$ cat src/rtl/CustomTypes.sv
// Shared reorder-buffer types: entry layout and the default number of entries.
package CustomTypes;
    localparam int unsigned ROB_DEPTH = 16;
    localparam int unsigned REG_W     = 6;
    localparam int unsigned DATA_W    = 32;

    typedef struct packed {
        logic              valid;
        logic              done;
        logic              tag;
        logic [REG_W-1:0]  arn;
        logic [REG_W-1:0]  rrn;
        logic [DATA_W-1:0] data;
    } RobEntry;
endpackage

$ cat src/rtl/reorder_buffer.sv
// In-order retirement buffer: allocates at tail, captures results from two CDBs,
// retires the oldest finished non-speculative entry and squashes speculative ones.
module reorder_buffer
    import CustomTypes::*;
#(
    parameter int unsigned DEPTH = ROB_DEPTH
) (
    input  logic                   clk,
    input  logic                   reset,
    input  logic                   alloc_valid,
    output logic                   alloc_ready,
    input  logic [5:0]             alloc_arn,
    input  logic [5:0]             alloc_rrn,
    input  logic                   alloc_tag,
    input  logic                   cdb1_we,
    input  logic [5:0]             cdb1_rrn,
    input  logic [31:0]            cdb1_data,
    input  logic                   cdb2_we,
    input  logic [5:0]             cdb2_rrn,
    input  logic [31:0]            cdb2_data,
    input  logic                   delete_tagged,
    input  logic                   clear_tags,
    output logic                   commit_we,
    output logic [5:0]             commit_arn,
    output logic [5:0]             commit_rrn,
    output logic [31:0]            commit_data,
    output logic [$clog2(DEPTH):0] count,
    output logic                   full,
    output logic                   empty
);

    localparam int unsigned PTR_W = $clog2(DEPTH);
    localparam int unsigned CNT_W = PTR_W + 1;

    RobEntry           entries_q [DEPTH];
    RobEntry           entries_d [DEPTH];
    logic [PTR_W-1:0]  head_q, head_d;
    logic [PTR_W-1:0]  tail_q, tail_d;
    logic [CNT_W-1:0]  count_q, count_d;
    logic              full_q, full_d;
    logic              empty_q, empty_d;
    logic              commit_we_q, commit_we_d;
    logic [5:0]        commit_arn_q, commit_arn_d;
    logic [5:0]        commit_rrn_q, commit_rrn_d;
    logic [31:0]       commit_data_q, commit_data_d;

    RobEntry           head_e;
    logic              alloc_fire;
    logic              commit_fire;
    logic [CNT_W-1:0]  ntag;

    // Acceptance depends only on registered occupancy, so a same-cycle commit never frees a slot early.
    assign alloc_ready = !full_q && !delete_tagged;
    assign alloc_fire  = alloc_valid && alloc_ready;
    assign head_e      = entries_q[head_q];
    assign commit_fire = head_e.valid && head_e.done && !head_e.tag;

    always_comb begin
        entries_d     = entries_q;
        head_d        = head_q;
        tail_d        = tail_q;
        commit_we_d   = 1'b0;
        commit_arn_d  = '0;
        commit_rrn_d  = '0;
        commit_data_d = '0;
        ntag          = '0;

        for (int unsigned i = 0; i < DEPTH; i++) begin
            if (entries_q[PTR_W'(i)].valid && !entries_q[PTR_W'(i)].done) begin
                if (cdb1_we && entries_q[PTR_W'(i)].rrn == cdb1_rrn) begin
                    entries_d[PTR_W'(i)].done = 1'b1;
                    entries_d[PTR_W'(i)].data = cdb1_data;
                end else if (cdb2_we && entries_q[PTR_W'(i)].rrn == cdb2_rrn) begin
                    entries_d[PTR_W'(i)].done = 1'b1;
                    entries_d[PTR_W'(i)].data = cdb2_data;
                end
            end
            if (entries_q[PTR_W'(i)].valid && entries_q[PTR_W'(i)].tag) begin
                if (delete_tagged) begin
                    entries_d[PTR_W'(i)] = '0;
                    ntag                 = ntag + CNT_W'(1);
                end else if (clear_tags) begin
                    entries_d[PTR_W'(i)].tag = 1'b0;
                end
            end
        end

        if (commit_fire) begin
            commit_we_d       = 1'b1;
            commit_arn_d      = head_e.arn;
            commit_rrn_d      = head_e.rrn;
            commit_data_d     = head_e.data;
            entries_d[head_q] = '0;
            head_d            = head_q + PTR_W'(1);
        end

        // Tagged entries sit contiguously at the tail, so squashing just rewinds tail by their number.
        if (delete_tagged) begin
            tail_d = tail_q - PTR_W'(ntag);
        end else if (alloc_fire) begin
            entries_d[tail_q] = '{valid: 1'b1, done: 1'b0, tag: alloc_tag,
                                  arn: alloc_arn, rrn: alloc_rrn, data: '0};
            tail_d            = tail_q + PTR_W'(1);
        end

        count_d = count_q + CNT_W'(alloc_fire) - CNT_W'(commit_fire) - ntag;
        full_d  = (count_d == CNT_W'(DEPTH));
        empty_d = (count_d == '0);
    end

    always_ff @(posedge clk or posedge reset) begin
        if (reset) begin
            for (int unsigned i = 0; i < DEPTH; i++) begin
                entries_q[PTR_W'(i)] <= '0;
            end
            head_q        <= '0;
            tail_q        <= '0;
            count_q       <= '0;
            full_q        <= 1'b0;
            empty_q       <= 1'b1;
            commit_we_q   <= 1'b0;
            commit_arn_q  <= '0;
            commit_rrn_q  <= '0;
            commit_data_q <= '0;
        end else begin
            entries_q     <= entries_d;
            head_q        <= head_d;
            tail_q        <= tail_d;
            count_q       <= count_d;
            full_q        <= full_d;
            empty_q       <= empty_d;
            commit_we_q   <= commit_we_d;
            commit_arn_q  <= commit_arn_d;
            commit_rrn_q  <= commit_rrn_d;
            commit_data_q <= commit_data_d;
        end
    end

    assign commit_we   = commit_we_q;
    assign commit_arn  = commit_arn_q;
    assign commit_rrn  = commit_rrn_q;
    assign commit_data = commit_data_q;
    assign count       = count_q;
    assign full        = full_q;
    assign empty       = empty_q;

endmodule

$ cat config.mk
export PLATFORM = asap7
export DESIGN_NAME = reorder_buffer
export DESIGN_NICKNAME = d
export VERILOG_FILES = /design/src/rtl/CustomTypes.sv /design/src/rtl/reorder_buffer.sv
export SDC_FILE = /design/constraint.sdc
export NUM_CORES = 2
export LEC_CHECK = 0
export BUFFER_PORTS_ARGS = -buffer_cell BUFx2_ASAP7_75t_R
export CELL_PAD_IN_SITES_DETAIL_PLACEMENT = 1
export CELL_PAD_IN_SITES_GLOBAL_PLACEMENT = 2
export CORE_AREA = 0.5 0.5 45.4 45.6
export CORNER = BC
export CTS_BUF_LIST = BUFx8_ASAP7_75t_R BUFx16f_ASAP7_75t_R
export DETAILED_ROUTE_END_ITERATION = 16
export DIE_AREA = 0 0 45.9 46.1
export GPL_TIMING_DRIVEN = 0
export PLACE_DENSITY = 0.8
export SETUP_SLACK_MARGIN = 5.0
export SLEW_MARGIN = 10
export SYNTH_ARGS = -nofsm -noshare
export SYNTH_HDL_FRONTEND = slang
export SYNTH_SLANG_ARGS = --single-unit
export TNS_END_PERCENT = 50
$ cat constraint.sdc
# times in ps, capacitances in fF
create_clock -name clk -period 2830 [get_ports clk]
set_input_delay 566 -clock clk [delete_from_list [all_inputs] [get_ports clk]]
set_output_delay 566 -clock clk [all_outputs]
set_load 1 [all_outputs]
==> metrics.cfg <==
[cells_and_area]
seq_area_um2 = 308
area_delta_synth_final_pct = 10.2
fin_cells = 7047
nets = 6699
antenna_cells = 0
drive_above_1_share_pct = 31.3
multi_input_area_um2 = 397
fillerInstances = 12500

[synthesis]
synthCells = 5638
synth_ff_type = DFFASRHQNx1
synthArstFlopShare_pct = 100
syn_area_per_cell_um2 = 0.139
syn-cell-area_um2 = 782
yosysTopAreaCell = DFFASRHQNx1
ys_types = 41
ys_seq_area_share_pct = 39.4
synth_seq_cells = 812
yosysTopAreaCellShare_pct = 39.4
synthTopCellsByArea = DFFASRHQNx1 (39%), OA211x2 (6.8%), OAI22x1 (6.0%)
yosys_warnings = 1

[place]
placed_cells = 6956
place.gp.congestion = 0.642
port_buffers = 72
dp.final_hpwl_um = 22900
post-place-ws_ps = 1445

[worst_setup_path]
critPathArrivalTime_ps = 1374
cp-start-kind = input pin
cp_data_required_time_ps = 2889
worst-setup-path-type = in -> reg
crit_slowest_cell = FAx1
crit_top_cell = BUFx2
slowest_delay_ps = 84
end_kind = flop
cp_max_fo = 10

[sta]
rsz0062_at_grt = no
fin_worst_skew_ps = 12.1
max_slew.worst_pin.slew_ps = 151
worst_slack_ps = 1515
slew-limit-headroom_pct = 52.9
finalCritPeriodShare_pct = 46.5
finalHoldViolations = 0
setup_viol = 0
slew_viol_final = 0
max_freq_ghz = 0.760
setup_tns_ps = 0
fin_crit_ps = 1315

[floorplan]
die_h_um = 46.1
die_w_um = 45.9
placement_rows = 166
fp.coreArea_um2 = 2010
dieArea_um2 = 2120
pin_count = 149
start_util_pct = 38.9

[global_routing]
grt_util_m2_pct = 35.0
grt_pass1_wl_um = 39500
grt_pass1_vias = 54300
grt_util_m4_pct = 5.99
grtUsagem3_pct = 34.7
grt_util_all_layers_pct = 16.2
grt-ovfl-total = 0
grt-busiest-layer = M2
grt_max_degree = 52

[clock_tree]
cts_root_buf = BUFx16f
postCtsHoldBufs = 0
numCtsBuffers = 49
cts_tree = built
clock_latency_ps = 79
clk_pin_slew_ps = 15
cts_resized = 0
clock-sinks = 812
htreeDepth = 2
clockBufferDepth = 3
cts_setup_buffers = 0

[route]
wl_per_cell_um = 4.18
drt-initial-drc-count = 1610
drt_first_pass_iters = 5
drc = 0
ant_nets = 0
drt_wl_total_um = 29500
vias = 63300
routed_via_density = 8.98

[pwr]
peakVddDrop_v = 0.000839
cellPowerDensity_nw_per_um2 = 2780
p_total_mw = 2.40
p_leak_nw = 466

[run]
cap_viol_max_count = 0

[run_status]
status = completed

[worst_hold_path]
min_path_type = reg -> reg

critical path, delay by kind of cell:
family,cells,cell delay [ps]
AOI/OAI and AO/OA,7,153
xor gates and xnor gates,2,51
adders and majority gates,4,203
buffers and inverters,8,187
and+or+nand+nor,9,203
placed cells by master (no fill, tap or decap), drive strengths merged, types with 242 or more instances in the layout:
master,Yosys,final
DFFASRHQN,812,812
TIEHI,1,812
BUF,648,797
INV,688,718
AND2,466,466
OA211,454,454
NAND2,402,402
OAI22,321,321
AOI22,289,289
AO22,242,242
AO21,242,242
registers in the layout, summed over array words and instances (netlist names):
signal / cells
commit_data: 32
full: 1
tail_q: 4
commit_rrn: 6
commit_arn: 6
head_q: 4
entries_q: 752
commit_we: 1
count: 5
empty: 1
per-stage QoR:
step / cell area (µm²) / hold slack [ps] / util, %
final: 862 / 45.1 / 42.9
after global routing: 862 / 45.6 / 42.9
after global placement: 835 / 43.9 / 41.6
after CTS: 862 / 44.4 / 42.9
after detailed placement: 841 / 43.5 / 41.9
after floorplan: 818 / 41.3 / -
cells in the mapped netlist (2+ instances only):
cell type,number
DFFASRHQNx1,812
INVx1,685
BUFx2,638
AND2x2,466
OA211x2,454
NAND2x1,402
OAI22x1,321
AOI22x1,289
AO22x1,242
AO21x1,241
OR3x1,205
XOR2x2,145
AND3x1,127
NOR2x1,125
AO32x1,92
OA21x2,74
XNOR2x2,61
AND4x1,50
AO221x1,39
OA22x2,34
AOI221x1,33
OR4x1,15
OAI21x1,14
FAx1,12
NOR3x1,11
BUFx3,10
AOI21x1,9
OR2x2,7
XNOR2x1,4
AOI211x1,3
INVx2,3
NAND3x1,3
AND5x1,2
MAJx2,2
NOR2x2,2
layer usage:
| metal | vias up | wire [µm] |
|---|---|---|
| M1 | 20700 | - |
| M2 | 37500 | 10100 |
| M3 | 4596 | 14900 |
| M4 | 462 | 3590 |
| M5 | 22 | 754 |
| M6 | 6 | 86 |
| M7 | - | 18 |
path summary, 6_finish.rpt:
path | depth (start not counted) | slack (ps) | from | to
worst max-delay path | 30 | 1515 | delete_tagged | full
worst min-delay path | 1 | 45 | entries_q[139] | entries_q[139]
worst max register to register | 30 | 1980 | entries_q[610] | full
worst min register to register | 1 | 45 | entries_q[139] | entries_q[139]
max in group asynchronous | 8 | 2064 | reset | entries_q[127]
min in group asynchronous | 2 | 498 | reset | entries_q[192]
kinds of logic (layout without fill, tap and decap cells):
family | after synthesis | after routing | share of synthesized area [%]
adder cells (fa/ha/maj) | 14 | 14 | 0.347
AO/OA/AOI/OAI | 1847 | 1847 | 29.9
AND/OR/NAND/NOR | 1417 | 1417 | 16.1
other | 1 | 812 | 0.00559
flip-flops | 812 | 812 | 39.4
XOR/XNOR | 211 | 211 | 4.34
buffers and inverters | 1336 | 1518 | 9.91
report_power, final:
group / switching [mW] / internal (mW) / total, mW / leakage (nW)
registers: 0.144 / 0.577 / 0.722 / 85.6
logic: 0.713 / 0.601 / 1.31 / 361
clock network: 0.178 / 0.181 / 0.359 / 19.5
total: 1.04 / 1.36 / 2.40 / 466
layout make-up:
class / count / area share, %
repair buffers: 91 / 1.32
tie cells: 812 / 4.12
multi-input cells: 3489 / 46.0
well taps: 416 / 1.41
plain buffers: 648 / 5.50
flip-flops and latches: 812 / 35.7
inverters: 688 / 3.50
clock buffers: 58 / 2.02
clock inverters: 33 / 0.384
No activity file was read; power rests on OpenSTA's default activity.
